$ cat config.mk
export PLATFORM = ihp-sg13g2
export DESIGN_NAME = debug_rd_arbiter
export DESIGN_NICKNAME = d
export VERILOG_FILES = /design/src/rtl/debug_rd_arbiter.sv
export SDC_FILE = /design/constraint.sdc
export NUM_CORES = 1
export LEC_CHECK = 0
export ABC_AREA = 1
export BUFFER_PORTS_ARGS = -buffer_cell sg13g2_buf_4
export CORE_MARGIN = 22
export CORE_UTILIZATION = 45
export CTS_BUF_LIST = sg13g2_buf_16
export DETAILED_ROUTE_END_ITERATION = 7
export PLACE_DENSITY = 0.79
export RECOVER_POWER = 50
export SLEW_MARGIN = 20
export SYNTH_ARGS = -nofsm -noshare
export SYNTH_HDL_FRONTEND = slang
export SYNTH_SLANG_ARGS = --single-unit
$ cat constraint.sdc
create_clock -name rd_clk -period 2.3 [get_ports rd_clk]
set_input_delay 0.345 -clock rd_clk [delete_from_list [all_inputs] [get_ports rd_clk]]
set_output_delay 0.345 -clock rd_clk [all_outputs]
set_load 0.01 [all_outputs]
$ cat src/rtl/debug_rd_arbiter.sv
// rtl/debug_rd_arbiter.sv - round-robin burst scheduler sharing one 32-bit host pipe-out across debug FIFOs
// Each grant delivers a header word followed by BEATS data words from one channel.
module debug_rd_arbiter #(
  parameter int          NCH      = 4,
  parameter int          BEATS    = 8,
  parameter logic [31:0] PAD_WORD = 32'hFFFF_FFFF
) (
  input  logic              rd_clk,
  input  logic              rstn,
  input  logic              enable,
  input  logic [NCH-1:0]    ch_empty,
  input  logic [NCH*32-1:0] ch_dout,
  input  logic [NCH-1:0]    ch_prog_full,
  output logic [NCH-1:0]    ch_rd_en,
  input  logic              host_rd_en,
  output logic [31:0]       host_dout,
  output logic              host_dout_vld,
  output logic              data_avail,
  output logic              any_prog_full,
  output logic              busy,
  output logic [3:0]        grant_id,
  output logic              underrun,
  input  logic              clr_err
);

  localparam int            CW        = (NCH > 1) ? $clog2(NCH) : 1;
  localparam int            BW        = (BEATS > 1) ? $clog2(BEATS) : 1;
  localparam logic [BW-1:0] LAST_BEAT = BW'(BEATS - 1);
  localparam logic [3:0]    LAST_CH   = 4'(NCH - 1);

  typedef enum logic [1:0] {S_IDLE, S_HDR, S_DATA} state_t;

  state_t        state_q;
  logic [BW-1:0] beat_cnt_q;
  logic [3:0]    grant_q;     // doubles as last_grant: both always hold the same value
  logic [15:0]   seq_q [NCH];
  logic          underrun_q;
  logic          data_avail_q;
  logic          any_pf_q;

  logic          sel_found_d;
  logic [3:0]    sel_id_d;
  logic [CW-1:0] gidx;
  logic          g_empty;
  logic [31:0]   g_dout;

  function automatic logic [CW-1:0] rr_idx(input logic [3:0] base, input int k);
    return CW'((int'(base) + k) % NCH);
  endfunction

  assign gidx    = grant_q[CW-1:0];
  assign g_empty = ch_empty[gidx];
  assign g_dout  = ch_dout[32*int'(gidx) +: 32];

  // Scan from farthest to nearest so the nearest non-empty channel after last_grant wins.
  always_comb begin
    sel_found_d = 1'b0;
    sel_id_d    = grant_q;
    for (int k = NCH; k >= 1; k--) begin
      if (!ch_empty[rr_idx(grant_q, k)]) begin
        sel_found_d = 1'b1;
        sel_id_d    = 4'(rr_idx(grant_q, k));
      end
    end
  end

  always_comb begin
    host_dout     = PAD_WORD;
    host_dout_vld = 1'b0;
    ch_rd_en      = '0;
    case (state_q)
      S_HDR: begin
        host_dout     = {8'hA5, grant_q, 4'h0, seq_q[gidx]};
        host_dout_vld = 1'b1;
      end
      S_DATA: begin
        if (!g_empty) begin
          host_dout      = g_dout;
          host_dout_vld  = 1'b1;
          ch_rd_en[gidx] = host_rd_en;
        end
      end
      default: ;
    endcase
  end

  always_ff @(posedge rd_clk or negedge rstn) begin
    if (!rstn) begin
      state_q      <= S_IDLE;
      beat_cnt_q   <= '0;
      grant_q      <= LAST_CH;
      underrun_q   <= 1'b0;
      data_avail_q <= 1'b0;
      any_pf_q     <= 1'b0;
      for (int i = 0; i < NCH; i++) seq_q[i] <= '0;
    end else begin
      data_avail_q <= |(~ch_empty);
      any_pf_q     <= |ch_prog_full;
      if (clr_err) underrun_q <= 1'b0;
      case (state_q)
        S_IDLE: begin
          if (enable && sel_found_d) begin
            grant_q <= sel_id_d;
            state_q <= S_HDR;
          end
        end
        S_HDR: begin
          if (host_rd_en) begin
            beat_cnt_q <= '0;
            state_q    <= S_DATA;
          end
        end
        S_DATA: begin
          if (host_rd_en) begin
            // An empty beat is still consumed so the burst length stays fixed.
            if (g_empty) underrun_q <= 1'b1;
            if (beat_cnt_q == LAST_BEAT) begin
              seq_q[gidx] <= seq_q[gidx] + 16'd1;
              beat_cnt_q  <= '0;
              state_q     <= S_IDLE;
            end else begin
              beat_cnt_q <= beat_cnt_q + 1'b1;
            end
          end
        end
        default: state_q <= S_IDLE;
      endcase
    end
  end

  assign data_avail    = data_avail_q;
  assign any_prog_full = any_pf_q;
  assign busy          = (state_q != S_IDLE);
  assign grant_id      = grant_q;
  assign underrun      = underrun_q;

endmodule

# Yosys cells after proc, flatten, opt, wreduce, memory -nomap -nowiden
# Cells that the tools add are included.
[op_classes]
n_addsub = 6
magnitude_cmp = 8
n_eq_ne = 8
shift = 1
mux = 45
bitwise = 3
n_reduce_logical = 12
[ops]
columns = ["operator", "count"]
rows = [
  ["indexed part select 128 x 8 -> 32 bit", 1],
  ["bitwise mux 64 bit", 1],
  ["one-hot mux 32 bit (2 select lines)", 1],
  ["two-way mux 16 bit", 3],
  ["binary-select mux 16 bit (select 2 bit)", 1],
  ["demux 16 bit (select 2 bit)", 1],
  ["two-way mux 32 bit", 1],
  ["two-way mux 4 bit", 6],
  ["adder 16 x 1 -> 16 bit, second input constant", 1],
  ["< comparator 2 x 3 -> 1 bit, second input constant", 5],
  ["two-way mux 1 bit", 15],
  ["binary-select mux 1 bit (select 2 bit)", 5],
  ["two-way mux 3 bit", 3],
  ["AND reduction 3 bit", 3],
  ["two-way mux 2 bit", 4],
  ["inequality test 2 bit, second input constant", 4],
  ["OR reduction 4 bit", 2],
  ["one-hot mux 2 bit (3 select lines)", 1],
  ["one-hot mux 3 bit (2 select lines)", 1],
  ["adder 2 x 1 -> 2 bit, second input constant", 2],
  ["adder 2 bit, second input constant", 2],
  ["bitwise AND 4 bit", 1],
  ["inequality test 4 bit, second input constant", 1],
  ["NOT 4 bit", 1],
  ["other kinds (14)", 17],
]
[word_totals]
ff_bits = 76
inputBits = 141
out_inout_bits = 45

# Longest topological paths before layout
# Gate-level depths: netlist of run 1.
[logic_depth]
depth_word = 10
depth_mapped = 15
ltp_nobuf = 14

# Least setup slack after synthesis of run 1
# OpenSTA, ideal clock, no wires.
[synth_timing]
path_type = "register -> register"
startpoint = "register grant_q[0] (netlist: grant_id[0])"
endpoint = "register seq_q[15] in the netlist's numbering"
t_arrival_ps = 1786
required_ps = 2180
path_slack_ps = 395
path_stages_with_launch = 16
cell_sequence = "dfrbpq_1 > buf_16 > buf_8 > nor2_1 > buf_8 > a22oi_1 > nand2_1 > nand4_1 > nor3_2 > nand4_1 > nor3_2 > nand3_1 > nor2_1 > nand2_2 > nand3_1 > nand2_1"
[synth_via]
elab_chain_len = 6
[synth_lines]
columns = ["item", "line", "source"]
rows = [
  ["from (decl)", "35", "logic [3:0] grant_q;"],
  ["from (signal assigned)", "103", "grant_q <= sel_id_d;"],
  ["NOT 2 -> 3 bit (implied by the code) (*)", "118", "seq_q[gidx] <= seq_q[gidx] + 16'd1;"],
  ["binary-select mux 16 bit (select 2 bit) (tied with other cells)", "118", ""],
  ["two-way mux 16 bit (implied by the code) or logical AND 1 bit (tied branches)", "118", ""],
  ["two-way mux 16 bit (implied by the code)", "118", ""],
  ["adder 16 x 1 -> 16 bit or demux 16 bit (select 2 bit) (tied branches)", "118", ""],
  ["bitwise mux 64 bit (*)", "118", ""],
  ["to (signal, indexed assignment)", "118", ""],
  ["to (decl)", "36", "logic [15:0] seq_q [NCH];"],
]
# Every way passes the cells marked *; elsewhere a longest branch is shown, timed or not. The select of a mux whose other input is x is not followed.
# A chain may end at the register's enable or synchronous reset.

# Worst setup path in the final report of run 1
[layout_timing]
startpoint = "register grant_q[1] (netlist: grant_id[1])"
endpoint = "output host_dout[8]"
[layout_via]
elab_chain_len = 5
[layout_lines]
columns = ["item", "line", "source"]
rows = [
  ["parallel branches: the longest is 4 deep, another holds indexed part select 128 x 8 -> 32 bit", "-", ""],
  ["one-hot mux 32 bit (2 select lines) (*)", "71", "case (state_q)"],
  ["to (decl)", "16", "output logic [31:0] host_dout,"],
]
# Every way passes the cells marked *. The select of a mux whose other input is x is not followed.

==> run metrics, run 1 <==
vias 5282; Ports 186; Slew headroom 84.2%; fillcell total 857; # Max-Cap Violations 0; Syn-to-layout area delta 42.9%; Layout Utilization 66.1%; HP Class reg2reg; htree depth 4; Antenna Nets Post-Route 0; CTS tree built; Multi-input gate area 3990 sq um; Worst Path Max Fanout 8; Metal2 Routed Length 11000 um; synth warn 1; final instance area 11900 sq um; most frequent cells in the layout 178 x buf_4, 84 x nand2_1, 75 x a22oi_1; cell row count 35; CP required 1.96 ns; DRT Pass-1 Iters 5; Critical Path AT 1.82 ns; Worst setup SP type flip-flop; Die Ht 180 um; clock buffer depth 2; Max VDD drop 8260 uV; Metal4 wire length 1410 um; max-slew violations 0; Hold WS 0.288 ns; initial antenna violation count 0; Via density 6.38; CORE AREA 18000 sq um; Nets 965; fraction of layout instances using a drive strength above 1 26.8%; drt wl/cell 30.9 um; count of buffers from port buffering 183; final setup fails 0; Cell Pwr Density 509 nW/um^2; Tcrit/Tclk final 94.0%; Top Layer Used Metal5; Clock Pin Slew Worst Setup and Hold Paths 0.02 ns; placed insts 797; GRT overflow 0; register bit count reported by yosys 74; Die ar. 32400 sq um; fin cells 828; Cell Area, Synth 8320 sq um; Num CTS Buffers 17; outcome finished, violations left; failing checks fanout limit; crit path capture type primary output; leakage power 0.485 uW; largest net degree at the start of global routing 17; Tapcells 0; Die Width 180 um; Placed Area 11000 sq um; max-fanout violation count 1; fmax 463 MHz; Slew @ Worst Pin 0.396 ns; Crit Path Class reg2out; Mapped Cells 589; total power 6050 uW; dpl hpwl 21300 um; Distinct cells, synth 29; routed wl Metal3 13200 um; sequential-to-total area share from yosys stat 43.6%; Clock Skew 0.00916 ns; CTS sink count 74; worst skew pair latency 0.21 ns; final wirelength 25600 um; vias in the first global route 5104; first-pass GRT wire length 36900 um; Residual DRC 0; Fin. Hold Viols 0; Tot GR Track Use 10.3%; routability cong. 0.638; Avg Inst Size Synth 14.1 sq um; clk root buf buf_16; min Tclk post-route 2.16 ns; initial core utilization 46.3%; 1st-iter DRT viols 308; leading cell type in the layout, fill and taps excluded buf_4; # diodes 0; register area 3630 sq um
==> cells in the mapped netlist <==
library cell,number,area share [%]
inv_2,2,0.17
nand2_1,85,7.4
buf_2,3,0.33
nor2_2,4,0.52
o21ai_1,48,5.2
buf_8,5,1.4
nand3_1,24,2.6
nand4_1,4,0.52
nor2_1,46,4.0
nor2b_1,16,1.7
and2_1,19,2.1
buf_1,35,3.1
inv_1,40,2.6
or4_1,1,0.17
a221oi_1,12,2.1
nor3_1,6,0.65
nand2b_1,7,0.76
inv_4,1,0.13
nor3_2,2,0.39
nand2_2,5,0.65
dfrbpq_1,74,44
a22oi_1,75,9.8
buf_4,1,0.17
tielo,1,0.087
a21o_1,10,1.5
xnor2_1,8,1.4
buf_16,1,0.55
a21oi_1,46,5.0
and3_1,8,1.2
==> registers in the layout, indices dropped and copies added, names as in the netlist <==
register and flops:
beat_cnt_q 3, seq_q 64, state_q 2, underrun 1, any_prog_full 1, grant_id 2, data_avail 1
==> worst max-delay path: stages (launching register included) <==
cell,delay [ns]
dfrbpq_2,0.23
nor2_2,0.10
buf_1,0.18
buf_1,0.19
buf_1,0.18
buf_1,0.20
a22oi_1,0.13
and2_1,0.12
a22oi_1,0.12
buf_4,0.15
==> what timing repair did <==
item,4_1_cts,5_1_grt
resized for setup,3,6
pin swaps,0,6
hold buffers,0,0
setup endpoints to repair,6,29
setup buffers,0,8
==> final cells by class <==
class                      instances  share of cell area, %
clock buffer                      17                   6.49
clock inverter                     6                  0.275
inverter                          43                   2.05
multi-input combinational        426                   33.6
sequential                        74                   30.5
tie                                2                  0.122
timing repair buffer             260                   26.9
==> kinds of logic after synthesis <==
group | after synthesis | synth area share (%)
AND/OR/NAND/NOR | 227 | 22.8
AO/OA/AOI/OAI | 191 | 23.7
buffers and inverters | 88 | 8.45
flip-flops | 74 | 43.6
XOR/XNOR | 8 | 1.40
other | 1 | 0.0873
==> where the power goes <==
group / internal, uW / switching, uW
logic: 1020 / 1500
registers: 1940 / 86.2
clock network: 1070 / 428
==> through the flow <==
step	setup WS (ns)	setup TNS (ns)
3_5_place_dp	0.133	0
4_1_cts	0.0488	0
2_1_floorplan	0.395	0
5_1_grt	-0.0254	-0.0904
3_3_place_gp	0.247	0
6_report	0.138	0
==> worst paths after layout <==
path	startpoint	endpoint	slack (ns)	depth (start not counted)
worst max register to register	grant_id[0]$_DFFE_PN1P_	seq_q[47]$_DFFE_PN0P_	0.16	14
worst min-delay path	seq_q[16]$_DFFE_PN0P_	seq_q[16]$_DFFE_PN0P_	0.29	2
max in group asynchronous	rstn	seq_q[58]$_DFFE_PN0P_	1.05	4
min in group asynchronous	rstn	data_avail$_DFF_PN0_	0.44	1
worst min register to register	seq_q[16]$_DFFE_PN0P_	seq_q[16]$_DFFE_PN0P_	0.29	2
worst max-delay path	grant_id[1]$_DFFE_PN1P_	host_dout[8]	0.14	9
==> layer usage <==
metal | track usage, % | vias to the layer above
Metal1 | - | 2576
Metal2 | 23.7 | 2459
Metal3 | 17.8 | 241
Metal4 | 0.299 | 6
Metal5 | 0 | -
(Power assumes the default switching activity.)
==> run 2, diff against run 1 <==
--- a/config.mk
+++ b/config.mk
@@ -7,11 +7,13 @@
 export LEC_CHECK = 0
 export ABC_AREA = 1
 export BUFFER_PORTS_ARGS = -buffer_cell sg13g2_buf_4
+export CELL_PAD_IN_SITES_DETAIL_PLACEMENT = 0
+export CELL_PAD_IN_SITES_GLOBAL_PLACEMENT = 1
 export CORE_MARGIN = 22
-export CORE_UTILIZATION = 45
+export CORE_UTILIZATION = 39
 export CTS_BUF_LIST = sg13g2_buf_16
 export DETAILED_ROUTE_END_ITERATION = 7
-export PLACE_DENSITY = 0.79
+export PLACE_DENSITY = 0.89
 export RECOVER_POWER = 50
 export SLEW_MARGIN = 20
 export SYNTH_ARGS = -nofsm -noshare
==> run metrics, run 2 (synthesis gave the netlist of run 1 again) <==
Die ar. 36100 sq um; Max VDD drop 17000 uV; Slew @ Worst Pin 0.444 ns; vias 5215; # diodes 0; Syn-to-layout area delta 43.3%; 1st-iter DRT viols 308; Die Width 190 um; max FFs per register 64; cell row count 38; Die Ht 190 um; HP Class reg2reg; CORE AREA 21000 sq um; Worst Path Max Fanout 7; Fin. Hold Viols 0; Residual DRC 0; fraction of layout instances using a drive strength above 1 26.4%; Clock Skew 0.00610 ns; placed insts 800; clock buffer depth 2; Via density 6.26; CTS tree built; crit path capture type flip-flop; most frequent cells in the layout 178 x buf_4, 83 x nand2_1, 81 x buf_1; Antenna Nets Post-Route 0; Num CTS Buffers 17; largest net degree at the start of global routing 17; final instance area 11900 sq um; Clock Pin Slew Worst Setup and Hold Paths 0.02 ns; GRT overflow 0; CTS sink count 74; routability cong. 0.686; Tapcells 0; dpl hpwl 21400 um; final setup fails 0; Worst setup SP type flip-flop; fmax 462 MHz; Crit Path Class reg2reg; Layout Utilization 56.9%; DRT Pass-1 Iters 4; Nets 970; count of buffers from port buffering 183; final wirelength 25400 um; first-pass GRT wire length 37600 um; outcome finished, violations left; fin cells 833; top flop regs seq_q x64, beat_cnt_q x3; Slew headroom 82.3%; Hold WS 0.291 ns; setup TNS 0 ns; htree depth 4; initial core utilization 39.7%; max-fanout violation count 1; max-slew violations 0; Tcrit/Tclk final 94.2%; worst skew pair latency 0.21 ns; fillcell total 1161; leakage power 0.658 uW; failing checks fanout limit; # Max-Cap Violations 0; most flop-heavy register seq_q; Cell Pwr Density 508 nW/um^2; hold bufs inserted after CTS 0; vias in the first global route 5107; Ports 186; clk root buf buf_16; Placed Area 11000 sq um; CP required 2.39 ns; initial antenna violation count 0; Critical Path AT 2.26 ns; Tot GR Track Use 9.16%; min Tclk post-route 2.17 ns; drt wl/cell 30.5 um; leading cell type in the layout, fill and taps excluded buf_4
run 2: path summary, 6_finish.rpt:
path,start,endpoint,slack [ns],cells after the start
worst max-delay path,grant_id[0]$_DFFE_PN1P_,seq_q[47]$_DFFE_PN0P_,0.13,15
worst min-delay path,seq_q[25]$_DFFE_PN0P_,seq_q[25]$_DFFE_PN0P_,0.29,2
worst max register to register,grant_id[0]$_DFFE_PN1P_,seq_q[47]$_DFFE_PN0P_,0.13,15
worst min register to register,seq_q[25]$_DFFE_PN0P_,seq_q[25]$_DFFE_PN0P_,0.29,2
max in group asynchronous,rstn,seq_q[45]$_DFFE_PN0P_,1.11,4
min in group asynchronous,rstn,seq_q[51]$_DFFE_PN0P_,0.43,1
run 2: power by group:
part | total, uW | internal [uW] | switching (uW)
logic | 2520 | 1030 | 1490
clock network | 1510 | 1070 | 441
registers | 2020 | 1940 | 76.1
total | 6050 | 4050 | 2000
run 2: final cells by class:
type                    count  area, sq um  share of cell area, %
flip-flops and latches     74         3630                   30.5
repair buffers            265         3230                   27.1
tie cells                   2         14.5                  0.122
inverters                  43          243                   2.04
clock buffers              17          771                   6.47
multi-input cells         426         4000                   33.5
clock inverters             6         32.7                  0.274
run 2: layer usage:
layer   vias to the layer above  wire length [um]  GRT usage, %
Metal5                        -                 0             0
Metal4                        0               745             0
Metal3                      145             12700          15.7
Metal2                     2479             12000          21.5
Metal1                     2591                 -             -
run 2: critical path, cell delays in order (launching register included):
cell and delay, ns:
dfrbpq_2 0.23, buf_2 0.13, nor2_2 0.15, nand2_1 0.08
nand2_1 0.06, nor2_2 0.07, nor2_2 0.11, nand4_1 0.19
nor3_2 0.16, nand4_1 0.21, nor3_2 0.18, nand3_1 0.19
nor2_1 0.11, nand2_2 0.08, nand3_1 0.05, nand2_1 0.05
run 2: timing repair:
item,CTS,global route
endpoints found under the setup margin,0,46
gates resized for setup,0,13
setup buffers,0,10
run 2: per-stage QoR:
stage	setup slack, ns	power [uW]
detailed placement	0.0855	4490
floorplan	0.395	3470
global placement	0.209	4450
global route	-0.0204	6340
CTS	0.00585	6020
finish	0.134	6050
==> run 3, diff against run 2 <==
--- a/config.mk
+++ b/config.mk
@@ -9,7 +9,7 @@
 export BUFFER_PORTS_ARGS = -buffer_cell sg13g2_buf_4
 export CELL_PAD_IN_SITES_DETAIL_PLACEMENT = 0
 export CELL_PAD_IN_SITES_GLOBAL_PLACEMENT = 1
-export CORE_MARGIN = 22
+export CORE_MARGIN = 24
 export CORE_UTILIZATION = 39
 export CTS_BUF_LIST = sg13g2_buf_16
 export DETAILED_ROUTE_END_ITERATION = 7
==> run metrics, run 3 (synthesis gave the netlist of run 1 again) <==
first-pass GRT wire length 37600 um; register area 3630 sq um; vias in the first global route 5159; dpl hpwl 21900 um; CORE AREA 20400 sq um; Tot GR Track Use 8.99%; Metal4 wire length 841 um; outcome finished, violations left; Tapcells 0; leakage power 0.626 uW; initial core utilization 40.7%; initial antenna violation count 0; Max VDD drop 9850 uV; Clock Skew 0.00817 ns; max-slew violations 0; Top Layer Used Metal4; min Tclk post-route 2.16 ns; Syn-to-layout area delta 43.5%; GRT overflow 0; most flop-heavy register seq_q; final setup fails 0; 1st-iter DRT viols 264; Slew headroom 84.4%; Metal2 Routed Length 12100 um; crit path capture type primary output; final wirelength 26000 um; final worst slack 0.136 ns; Critical Path AT 1.82 ns; CTS sink count 74; placed insts 801; # Max-Cap Violations 0; Via density 6.20; Residual DRC 0; Worst setup SP type flip-flop; Die Ht 194 um; Clock Pin Slew Worst Setup and Hold Paths 0.02 ns; clock buffer depth 2; worst slack, placed 0.100 ns; clk root buf buf_16; largest net degree at the start of global routing 17; Worst Path Max Fanout 7; drt wl/cell 31.2 um; vias 5167; routed wl Metal3 13000 um; Slew @ Worst Pin 0.392 ns; HP Class reg2reg; fmax 462 MHz; max-fanout violation count 1; total power 6060 uW; Fin. Hold Viols 0; worst skew pair latency 0.21 ns; Multi-input gate area 3990 sq um; most frequent cells in the layout 178 x buf_4, 84 x nand2_1, 77 x buf_1; fraction of layout instances using a drive strength above 1 26.5%; failing checks fanout limit; Nets 970; top flop regs seq_q x64, beat_cnt_q x3; CTS tree built; fillcell total 1102; Tcrit/Tclk final 94.1%; leading cell type in the layout, fill and taps excluded buf_4; count of buffers from port buffering 183; max FFs per register 64; fin cells 833; Crit Path Class reg2out; Ports 186; routability cong. 0.637; CP required 1.96 ns; Num CTS Buffers 17; Die Width 194 um; htree depth 4; # diodes 0; Die ar. 37600 sq um; DRT Pass-1 Iters 4; Antenna Nets Post-Route 0; Cell Pwr Density 508 nW/um^2; cell row count 37
-- run 3: cell types whose count changed in the layout (fill, tap and decap cells not counted), sizes merged --
| cell | before | now |
|---|---|---|
| buf | 281 | 279 |
| dlygate4sd2 | 1 | 3 |
-- run 3: cell type report --
type | count | share of cell area [%]
Timing Repair Buffer | 265 | 27.2
Tie cell | 2 | 0.122
Sequential cell | 74 | 30.4
Inverter | 43 | 2.04
Clock inverter | 6 | 0.274
Multi-Input combinational cell | 426 | 33.5
Clock buffer | 17 | 6.46
-- run 3: repair_timing --
item / 4_1_cts / 5_1_grt
hold buffers: 0 / 0
setup buffers: 0 / 9
endpoints found under the setup margin: 12 / 37
pin swaps: 0 / 7
gates resized for setup: 1 / 7
endpoints found under the hold margin: 0 / 0
-- run 3: routing by layer --
metal   up-vias  GRT usage [%]
Metal2     2421           20.8
Metal1     2596              -
Metal3      150           15.5
Metal4        0          0.203
Metal5        -              0
-- run 3: through the flow --
stage	hold WS (ns)	setup TNS, ns	cell area (sq um)	util, %
final	0.290	0	11900	58.5
after CTS	0.291	0	11900	58.2
after global placement	0.279	0	11100	54.2
after global routing	0.299	-0.121	11900	58.5
after detailed placement	0.282	0	11100	54.2
after floorplan	0.266	0	8320	-
-- run 3: path summary, 6_finish.rpt --
path                                    startpoint                     to  slack (ns)  depth (start not counted)
max                        grant_id[0]$_DFFE_PN1P_          host_dout[20]        0.14                         13
min                          seq_q[28]$_DFFE_PN0P_  seq_q[28]$_DFFE_PN0P_        0.29                          2
max reg2reg                grant_id[0]$_DFFE_PN1P_  seq_q[31]$_DFFE_PN0P_        0.14                         15
min reg2reg                  seq_q[28]$_DFFE_PN0P_  seq_q[28]$_DFFE_PN0P_        0.29                          2
max in group asynchronous                     rstn  seq_q[42]$_DFFE_PN0P_        1.10                          4
min in group asynchronous                     rstn   data_avail$_DFF_PN0_        0.45                          1
-- run 3: critical path, stage by stage, from the launching register on --
cell and delay (ns):
dfrbpq_2 0.24, buf_2 0.14, buf_1 0.15, nand2_1 0.07
o21ai_1 0.08, nand2b_1 0.11, nand2_1 0.10, inv_1 0.12
nor2_2 0.10, buf_4 0.10, buf_1 0.09, and2_1 0.08
a22oi_1 0.10, buf_4 0.13
-- run 3: report_power, final --
| group | internal (uW) | switching (uW) |
|---|---|---|
| Clock | 1070 | 448 |
| Sequential | 1940 | 82.4 |
| Combinational | 1030 | 1480 |
| Total | 4050 | 2010 |
